### config.mk
export PLATFORM = ihp-sg13g2
export DESIGN_NAME = estufa_ctrl
export DESIGN_NICKNAME = d
export VERILOG_FILES = /design/src/rtl/estufa_ctrl.sv
export SDC_FILE = /design/constraint.sdc
export NUM_CORES = 1
export LEC_CHECK = 0
export BUFFER_PORTS_ARGS = -buffer_cell sg13g2_buf_4
export CAP_MARGIN = 20
export CORE_AREA = 18 18 81 84
export CTS_BUF_LIST = sg13g2_buf_4
export CTS_CLUSTER_SIZE = 7
export DETAILED_ROUTE_END_ITERATION = 12
export DIE_AREA = 0 0 99 102
export SETUP_SLACK_MARGIN = 0.2
export SKIP_CTS_REPAIR_TIMING = 1
export SLEW_MARGIN = 0
export SYNTH_ARGS = -nofsm -noshare
export SYNTH_HDL_FRONTEND = slang
export SYNTH_SLANG_ARGS = --single-unit
### constraint.sdc
create_clock -name clk_2 -period 2 [get_ports clk_2]
set_input_delay 0.1 -clock clk_2 [delete_from_list [all_inputs] [get_ports clk_2]]
set_output_delay 0.1 -clock clk_2 [all_outputs]
set_load 0.01 [all_outputs]
### src/rtl/estufa_ctrl.sv
`default_nettype none
// =============================================================================
// Module   : estufa_ctrl
// Brief    : Greenhouse heater/cooler sequencer: sensor glitch filters, Moore
//            FSM with min-on time, dead-time and latched fault alarm.
//            Optional RUNTIME_CNT_EN adds the run_cycles actuator-on counter.
// Revision : 1.0 - initial release
// =============================================================================
module estufa_ctrl #(
    parameter int FILT_CYCLES   = 2,
    parameter int MIN_ON_CYCLES = 8,
    parameter int DEAD_CYCLES   = 4
) (
    input  logic        clk_2,
    input  logic        reset,
    input  logic        enable,
    input  logic        sens_hot,
    input  logic        sens_cold,
    input  logic        clear_fault,
    output logic        heater,
    output logic        cooler,
    output logic        alarm,
`ifdef RUNTIME_CNT_EN
    output logic [15:0] run_cycles,
`endif
    output logic [2:0]  state_dbg
);

    localparam int FW = (FILT_CYCLES   > 1) ? $clog2(FILT_CYCLES)   : 1;
    localparam int OW = (MIN_ON_CYCLES > 1) ? $clog2(MIN_ON_CYCLES) : 1;
    localparam int DW = (DEAD_CYCLES   > 1) ? $clog2(DEAD_CYCLES)   : 1;

    localparam logic [FW-1:0] C_FILT_MAX = FW'(FILT_CYCLES - 1);
    localparam logic [OW-1:0] C_ON_MAX   = OW'(MIN_ON_CYCLES - 1);
    localparam logic [DW-1:0] C_DEAD_MAX = DW'(DEAD_CYCLES - 1);

    typedef enum logic [2:0] {
        IDLE  = 3'd0,
        HEAT  = 3'd1,
        COOL  = 3'd2,
        DEAD  = 3'd3,
        FAULT = 3'd4
    } state_t;

    state_t          state_q, state_d;
    logic [OW-1:0]   on_cnt_q, on_cnt_d;
    logic [DW-1:0]   dead_cnt_q, dead_cnt_d;
    logic [1:0]      sens_raw;
    logic [1:0]      sens_filt;
    logic            f_hot, f_cold, fault_cond, demand;

    // Bit 1 carries the hot sensor, bit 0 the cold sensor.
    assign sens_raw = {sens_hot, sens_cold};

    for (genvar i = 0; i < 2; i++) begin : g_filt
        logic          filt_q;
        logic [FW-1:0] cnt_q;

        always_ff @(posedge clk_2) begin
            if (reset) begin
                filt_q <= 1'b0;
                cnt_q  <= '0;
            end else if (sens_raw[i] == filt_q) begin
                cnt_q  <= '0;
            end else if (cnt_q == C_FILT_MAX) begin
                filt_q <= sens_raw[i];
                cnt_q  <= '0;
            end else begin
                cnt_q  <= cnt_q + 1'b1;
            end
        end

        assign sens_filt[i] = filt_q;
    end

    assign f_hot      = sens_filt[1];
    assign f_cold     = sens_filt[0];
    assign fault_cond = f_hot & f_cold;
    // The condition that keeps the active actuator wanted.
    assign demand     = (state_q == HEAT) ? f_cold : f_hot;

    always_ff @(posedge clk_2) begin
        if (reset) begin
            state_q    <= IDLE;
            on_cnt_q   <= '0;
            dead_cnt_q <= '0;
        end else begin
            state_q    <= state_d;
            on_cnt_q   <= on_cnt_d;
            dead_cnt_q <= dead_cnt_d;
        end
    end

    always_comb begin
        state_d    = state_q;
        on_cnt_d   = on_cnt_q;
        dead_cnt_d = dead_cnt_q;
        case (state_q)
            IDLE: begin
                if (fault_cond)           state_d = FAULT;
                else if (enable & f_cold) state_d = HEAT;
                else if (enable & f_hot)  state_d = COOL;
            end
            HEAT, COOL: begin
                if (fault_cond)                             state_d = FAULT;
                else if (!enable)                           state_d = DEAD;
                else if ((on_cnt_q == C_ON_MAX) && !demand) state_d = DEAD;
                else if (on_cnt_q != C_ON_MAX)              on_cnt_d = on_cnt_q + 1'b1;
            end
            DEAD: begin
                if (fault_cond)                    state_d = FAULT;
                else if (dead_cnt_q == C_DEAD_MAX) state_d = IDLE;
                else                               dead_cnt_d = dead_cnt_q + 1'b1;
            end
            FAULT: begin
                if (clear_fault & !fault_cond) state_d = DEAD;
            end
            default: state_d = IDLE;
        endcase
        // Every state entry starts its timers from zero.
        if (state_d != state_q) begin
            on_cnt_d   = '0;
            dead_cnt_d = '0;
        end
    end

    assign heater    = (state_q == HEAT);
    assign cooler    = (state_q == COOL);
    assign alarm     = (state_q == FAULT);
    assign state_dbg = state_q;

`ifdef RUNTIME_CNT_EN
    logic [15:0] run_q;

    always_ff @(posedge clk_2) begin
        if (reset) begin
            run_q <= '0;
        end else if ((heater | cooler) && (run_q != 16'hFFFF)) begin
            run_q <= run_q + 16'd1;
        end
    end

    assign run_cycles = run_q;
`endif

endmodule
`default_nettype wire

# Yosys cells after proc, flatten, opt, wreduce, memory -nomap -nowiden
# Index checks and enable logic that the tools add are counted.
totals:
  regBits: 12
  in_bits: 6
  out_inout_bits: 6
  elab_cells: 53
op_classes:
  addsub: 4
  eq_ne: 10
  mux: 11
  bitwise: 9
  n_reduce_logical: 12
ops:
  columns: ["cell", "count"]
  rows:
  - ["2-to-1 mux 3 bit", 9]
  - ["one-hot mux 3 bit (4 select lines)", 1]
  - ["== test 3 x 2 -> 1 bit (second input constant)", 2]
  - ["== test 3 bit (second input constant)", 2]
  - ["OR reduction 3 bit", 2]
  - ["inverter 1 bit", 5]
  - ["AND reduction 5 bit", 1]
  - ["AND 1 bit", 4]
  - ["AND reduction 2 bit", 2]
  - ["OR reduction 2 bit", 2]
  - ["adder 3 x 1 -> 3 bit (second input constant)", 1]
  - ["== test 3 x 1 -> 1 bit (second input constant)", 1]
  - ["logical NOT 3 bit", 1]
  - ["inequality test 3 bit", 1]
  - ["inequality test 3 bit (second input constant)", 1]
  - ["AND reduction 3 bit", 1]
  - ["adder 1 bit (second input constant)", 2]
  - ["adder 2 x 1 -> 2 bit (second input constant)", 1]
  - ["== test 1 bit", 2]
  - ["== test 2 bit (second input constant)", 1]
  - ["logical NOT 1 bit", 2]
  - ["logical AND 1 bit", 1]
  - ["2-to-1 mux 1 bit", 1]

# Logic depth before layout (Yosys ltp)
# Gate-level depths: netlist of the first run.
depth:
  word_depth: 10
  ltp_mapped: 6

# Worst setup path before layout of the first run
# Ideal clock, no wire load.
synth_path:
  path_type: "register to register"
  startpoint: "register state_q[0] (netlist: state_dbg[0])"
  endpoint: "register on_cnt_q[0]"
  setup_time_ns: 0.120
  arrival_ns: 0.954
  setup_slack_ns: 0.926
  path_stages_with_launch: 6
  n_path_buf: 0
  period_less_slack_ns: 1.074
  path_cell_list: "dfrbpq_1 nor2b_2 a21oi_1 nand2b_1 a221oi_1 and3_1"
synth_between:
  elab_chain_len: 10
synth_lines:
  columns: ["element", "line", "text"]
  rows:
  - ["from (decl)", "45", "state_t state_q, state_d;"]
  - ["from (signal assigned)", "88", "state_q <= state_d;"]
  - ["== test 3 x 1 -> 1 bit", "80, 98", null]
  - ["2-to-1 mux 1 bit", "80", "assign demand = (state_q == HEAT) ? f_cold : f_hot;"]
  - ["logical NOT 1 bit", "107", "else if ((on_cnt_q == C_ON_MAX) && !demand) state_d = DEAD;"]
  - ["logical AND 1 bit", "107", null]
  - ["2-to-1 mux 3 bit", "107", null]
  - ["2-to-1 mux 3 bit", "106", "else if (!enable) state_d = DEAD;"]
  - ["2-to-1 mux 3 bit", "105", "if (fault_cond) state_d = FAULT;"]
  - ["one-hot mux 3 bit (4 select lines)", "98", "case (state_q)"]
  - ["inequality test 3 bit", "121", "if (state_d != state_q) begin"]
  - ["OR reduction 2 bit (no line)", null, null]
  - ["to (signal assigned)", "89", "on_cnt_q <= on_cnt_d;"]
  - ["to (decl)", "46", "logic [OW-1:0] on_cnt_q, on_cnt_d;"]
# Parallel ways exist; a longest one is shown, timed or not.
# A chain may end at the register's enable or synchronous reset.

# Worst setup path after layout of the first run
layout_path:
  startpoint: "register state_q[1] (netlist: state_dbg[1])"
  endpoint: "register on_cnt_q[0]"
# The elaborated chain is that of the path after synthesis.

==> impl_metrics.json, run 1 <==
{
  "run_status": "complete, no violations",
  "critical_path.slowest_cell": "sg13g2_a221oi_1",
  "io_buffers": 11,
  "final_hold_vios": 0,
  "path_clk_slew_ns": 0.05,
  "yosysUniqueCellTypes": 23,
  "fill_cells": 265,
  "tightest_slew_ns": 0.279,
  "die_x_um": 99,
  "worstReg2RegStart": "state_dbg[1]$_SDFF_PP0_",
  "min_delay_path_depth": 2,
  "final_antenna_net_count": 0,
  "core.rowCount": 17,
  "final.setup.worst_slack_ns": 0.762,
  "synth-seq-area-share": 0.448,
  "dpl.cell_count": 110,
  "final_net_count": 121,
  "ys_ff_latch": 12,
  "wire_length_of_the_first_global_routing_pass_um": 3590,
  "critPathBufInv": 2,
  "drt_iter0_drc": 40,
  "setup_repair_after_global_routing_missed_its_margin": "no",
  "slew-limit-headroom": 0.889,
  "cts_root_buf": "sg13g2_buf_4",
  "routed_wire_length_per_instance_um": 18.8,
  "netlist.top_cell.by_area": "sg13g2_dfrbpq_1",
  "detailroute.via_count": 624,
  "max_clock_freq_mhz": 808,
  "min_to": "f_hot$_SDFFE_PP0P_",
  "worstPathArrival_ns": 1.29,
  "routability_driven_placement_congestion_ratio": 0.498,
  "fin_worst_skew_ns": 0.00441,
  "drt_wl_total_um": 2120,
  "drcViolationCount": 0,
  "via_count_of_the_first_global_routing_pass": 640,
  "power_per_cell_area_mw_per_mm2": 311,
  "setup_violations": 0,
  "static-leakage-power_uw": 0.155,
  "timing.hold.worst.class": "input port to register",
  "fp.dieArea_mm2": 0.0101,
  "critPathMaxFanout": 8,
  "utilization_of_the_core_after_routing": 0.398,
  "vias_per_cell": 5.52,
  "design.core.area_mm2": 0.00401,
  "worst_r2r_path_depth": 7,
  "type_of_destination_of_the_critical_path": "register",
  "min-delay-start": "reset",
  "cts_htree_levels": 1,
  "clock_tree.buffer_depth": 2,
  "number_of_buffers_added_by_the_clock_tree_synthesis_step": 3,
  "synthTopCellsByArea": "sg13g2_dfrbpq_1 (45%), sg13g2_nor2b_1 (4.8%), sg13g2_a221oi_1 (4.4%), sg13g2_nand2_1 (4.4%), sg13g2_nand2b_1 (4.1%)",
  "cts_tree": "built",
  "max-vdd-ir-drop_v": 0.000945,
  "netlist_instances": 86,
  "r2r_slack_ns": 0.76,
  "drive_above_1_share": 0.150,
  "final.period_utilization": 0.619,
  "yosysWarnings": 1,
  "die_h_um": 102,
  "worst_path_largest_cell_delay_ns": 0.26,
  "layout.cells.non_filler": 113,
  "tapCellCount": 0,
  "worstSetupPathType": "register to register",
  "yosys.area.top_type_share": 0.448,
  "cp_data_required_time_ns": 2.06,
  "grt_start_max_net_pins": 9,
  "clock_latency_ns": 0.17,
  "top_level_ports": 12,
  "reg2reg_to": "on_cnt_q[0]$_SDFFE_PP0P_",
  "area_growth_syn_to_layout_pct": 21.4,
  "mappedNetlistArea_mm2": 0.00131,
  "drt_pre_antenna_iters": 2,
  "detailedPlacementHpwl_um": 1690,
  "post-place-ws_ns": 0.773,
  "starting_utilization_of_the_core_area": 0.328,
  "clock_sink_count": 12,
  "finalMaxSlewViolations": 0,
  "fin_tns_setup_ns": 0,
  "finalHoldWorstSlack_ns": 0.0891,
  "type_of_element_launching_the_critical_path": "register",
  "global_routing_usage_summed_across_all_routing_layers": 0.0322,
  "avgSynthCellArea_um2": 15.3,
  "overflow": 0,
  "max-cap-violations": 0,
  "initial_antenna_violation_count": 0,
  "worst_path_most_repeated_cell": "sg13g2_nand2_1",
  "crit_chain": "buf_1 > nor2_1 > nand2_1 > inv_1 > nand2_1 > a221oi_1 > and3_1",
  "drv_fanout": 0,
  "critPathTopFamily": "simple AND/OR/NAND/NOR gates",
  "min_period_ns": 1.24,
  "antenna_diode_count": 0
}
## how the worst max path moves through the flow
stage                       startpoint                       end  cells after the start
6_report       state_dbg[1]$_SDFF_PP0_  on_cnt_q[0]$_SDFFE_PP0P_                      7
5_1_grt        state_dbg[1]$_SDFF_PP0_  on_cnt_q[0]$_SDFFE_PP0P_                      7
4_1_cts        state_dbg[1]$_SDFF_PP0_  on_cnt_q[0]$_SDFFE_PP0P_                      7
3_5_place_dp   state_dbg[1]$_SDFF_PP0_  on_cnt_q[0]$_SDFFE_PP0P_                      7
3_3_place_gp   state_dbg[1]$_SDFF_PP0_  on_cnt_q[0]$_SDFFE_PP0P_                      7
2_1_floorplan  state_dbg[0]$_SDFF_PP0_  on_cnt_q[0]$_SDFFE_PP0P_                      5
## synth_stat cells, drive strengths merged
library cell / instances
a21o: 2
a21oi: 5
a221oi: 4
and2: 5
and3: 1
buf: 1
dfrbpq: 12
inv: 6
mux2: 2
nand2: 8
nand2b: 6
nand3: 3
nand3b: 1
nand4: 4
nor2: 5
nor2b: 8
nor3: 4
o21ai: 5
tiehi: 1
xnor2: 3
## layout by cell type, fill, tap and decap left out, drive strengths merged
| cell type | n |
|---|---|
| nand2 | 8 |
| dfrbpq | 12 |
| nor3 | 4 |
| tiehi | 12 |
| and2 | 5 |
| and3 | 1 |
| a221oi | 4 |
| a21oi | 5 |
| o21ai | 5 |
| nand3 | 3 |
| nand4 | 4 |
| mux2 | 2 |
| nand3b | 1 |
| inv | 6 |
| nor2 | 5 |
| xnor2 | 3 |
| a21o | 2 |
| nand2b | 6 |
| buf | 17 |
| nor2b | 8 |
## flip-flops by register name, indices dropped and copies added (netlist names)
name	count
g_filt.cnt_q	2
state_dbg	3
f_cold	1
on_cnt_q	3
dead_cnt_q	2
f_hot	1
## where the power goes
| part | switching (uW) | internal [uW] | total [uW] |
|---|---|---|---|
| combinational | 26.1 | 25.4 | 51.5 |
| sequential | 6.04 | 336 | 342 |
| clock | 47.6 | 55.1 | 103 |
| total | 79.7 | 416 | 496 |
## metal layers
layer	wire [um]	global-route usage
Metal5	0	0
Metal4	51	0
Metal3	931	0.0517
Metal2	1140	0.0799
## kinds of logic after synthesis
| family | Yosys count | synth area share |
|---|---|---|
| AO/OA/AOI/OAI | 16 | 0.133 |
| XOR/XNOR | 3 | 0.0331 |
| buffers and inverters | 7 | 0.0428 |
| flip-flops | 12 | 0.448 |
| multiplexers | 2 | 0.0290 |
| other | 1 | 0.00552 |
| AND/OR/NAND/NOR | 45 | 0.309 |
## stage by stage
step	total power [uW]	cell area (um2)
after detailed placement	397	1550
after CTS	501	1590
after global placement	396	1550
after floorplan	378	1390
after global routing	517	1590
final	496	1590
## final cells by class
class                           count  area (um2)  area share
Inverter                            6        32.7      0.0205
Tie cell                           12        87.1      0.0546
Clock buffer                        3        43.5      0.0273
Multi-Input combinational cell     66         662       0.415
Sequential cell                    12         588       0.369
Timing Repair Buffer               14         181       0.114
No activity file was read; power rests on OpenSTA's default activity.
==> inputs of run 2 (changes only) <==
==> constraint.sdc (replaced) <==
create_clock -name clk_2 -period 1 [get_ports clk_2]
set_input_delay 0.05 -clock clk_2 [delete_from_list [all_inputs] [get_ports clk_2]]
set_output_delay 0.05 -clock clk_2 [all_outputs]
set_load 0.01 [all_outputs]
==> run 2 against run 1 <==
Compared with the run above: the run now ends with negative setup slack unresolved; utilization rose by 5.3 points; clock power increased by 110%; die area unchanged; sequential cell count did not move; worst setup slack worse by 0.79 ns; routed wire length grew 17%; fmax up 20%; clock skew barely moved; total power increased by 110%; global-route usage is 0.45 points higher.
==> impl_metrics.json, run 2 (same netlist as run 1, synthesis figures left out) <==
{
  "run_status": "complete, but fails checks",
  "violated_checks": "negative setup slack",
  "max-cap-violations": 0,
  "seqCellArea_um2": 597,
  "detailedPlacementHpwl_um": 1970,
  "core.rowCount": 17,
  "fp.dieArea_mm2": 0.0101,
  "cts_root_buf": "sg13g2_buf_4",
  "routed.top_layer": "Metal4",
  "setup_repair_after_global_routing_missed_its_margin": "yes",
  "final_net_count": 146,
  "drive_above_1_share": 0.209,
  "tapCellCount": 0,
  "dpl.cell_count": 133,
  "area_growth_syn_to_layout_pct": 37.6,
  "r2r_slack_ns": -0.03,
  "critical_path.slowest_cell": "sg13g2_dfrbpq_2",
  "worstSetupPathType": "register to register",
  "layout_commonest_cell": "sg13g2_buf_1",
  "grt_start_max_net_pins": 9,
  "drcViolationCount": 0,
  "final_hold_vios": 0,
  "max-vdd-ir-drop_v": 0.00579,
  "power_per_cell_area_mw_per_mm2": 572,
  "via_count_of_the_first_global_routing_pass": 713,
  "static-leakage-power_uw": 0.145,
  "drt_wl_total_um": 2490,
  "initial_antenna_violation_count": 0,
  "final.setup.worst_slack_ns": -0.0332,
  "die_h_um": 102,
  "global_routing_usage_summed_across_all_routing_layers": 0.0367,
  "critPathMaxFanout": 6,
  "crit_chain": "buf_1 > xnor2_1 > nor2_2 > nor2b_1 > a221oi_1 > buf_2 > and3_1",
  "cp_data_required_time_ns": 1.06,
  "post-place-ws_ns": -0.0283,
  "multi_input_comb_area_um2": 668,
  "tightest_slew_ns": 0.147,
  "route.metal3.wl_um": 1040,
  "mostFrequentLayoutCells": "sg13g2_buf_1 (22), sg13g2_buf_4 (14), sg13g2_tiehi (12)",
  "io_buffers": 11,
  "fin_tns_setup_ns": -0.109,
  "final_antenna_net_count": 0,
  "cts_htree_levels": 1,
  "cts_tree": "built",
  "fin_worst_skew_ns": 0.00425,
  "design.core.area_mm2": 0.00401,
  "drv_fanout": 0,
  "layout.cells.non_filler": 139,
  "wire_length_of_the_first_global_routing_pass_um": 4120,
  "routed_wire_length_per_instance_um": 17.9,
  "clock_latency_ns": 0.17,
  "top_level_ports": 12,
  "timing.hold.worst.class": "input port to register",
  "wl_metal4_um": 48,
  "final.period_utilization": 1.03,
  "die_x_um": 99,
  "drt_pre_antenna_iters": 4,
  "number_of_buffers_added_by_the_clock_tree_synthesis_step": 3,
  "setup_violations": 7,
  "max_clock_freq_mhz": 968,
  "routability_driven_placement_congestion_ratio": 0.510,
  "type_of_element_launching_the_critical_path": "register",
  "path_clk_slew_ns": 0.05,
  "clock_tree.buffer_depth": 2,
  "fin_total_pwr_uw": 1030,
  "finalHoldWorstSlack_ns": 0.0366,
  "min_period_ns": 1.03,
  "clock_sink_count": 12,
  "fill_cells": 253,
  "type_of_destination_of_the_critical_path": "register",
  "worstPathArrival_ns": 1.10,
  "antenna_diode_count": 0,
  "drt_iter0_drc": 25,
  "finalMaxSlewViolations": 0,
  "worst_path_largest_cell_delay_ns": 0.21,
  "overflow": 0,
  "vias_per_cell": 5.04,
  "drt-metal2-wl_um": 1400,
  "starting_utilization_of_the_core_area": 0.328,
  "slew-limit-headroom": 0.941,
  "detailroute.via_count": 701
}
run 2: layer usage:
metal   vias up  global-route usage
Metal5        -                   0
Metal4        0                   0
Metal1      402                   -
Metal3        8              0.0550
Metal2      291              0.0959
run 2: path summary, 6_finish.rpt:
path / start / endpoint / cells past startpoint
worst max-delay path: state_dbg[0]$_SDFF_PP0_ / on_cnt_q[0]$_SDFFE_PP0P_ / 7
worst min-delay path: reset / f_cold$_SDFFE_PP0P_ / 2
worst min register to register: g_filt[1].cnt_q$_SDFF_PP0_ / g_filt[1].cnt_q$_SDFF_PP0_ / 1
worst max register to register: state_dbg[0]$_SDFF_PP0_ / on_cnt_q[0]$_SDFFE_PP0P_ / 7
run 2: area by class of cell:
cell class,instances,share of cell area
clock inverter,1,0.00301
inverter,6,0.0181
clock buffer,3,0.0241
multi-input combinational,66,0.369
timing repair buffer,39,0.207
tie,12,0.0482
sequential,12,0.330
run 2: per-stage QoR:
stage,util,instance area (um2)
after floorplan,-,1400
after global placement,0.430,1720
after detailed placement,0.430,1720
after CTS,0.442,1770
after global routing,0.451,1810
final,0.451,1810
run 2: worst max-delay path: cells and delay by family (launching register included):
family	cells	cell delay, ns
simple gates	3	0.23
compound gates	1	0.17
xor+xnor	1	0.10
flops	1	0.21
buf+inv	2	0.22
run 2: power breakdown:
part	internal, uW	total, uW	switching, uW
Clock	114	220	106
Sequential	673	686	12.3
Combinational	68.2	129	60.6
Total	855	1030	179
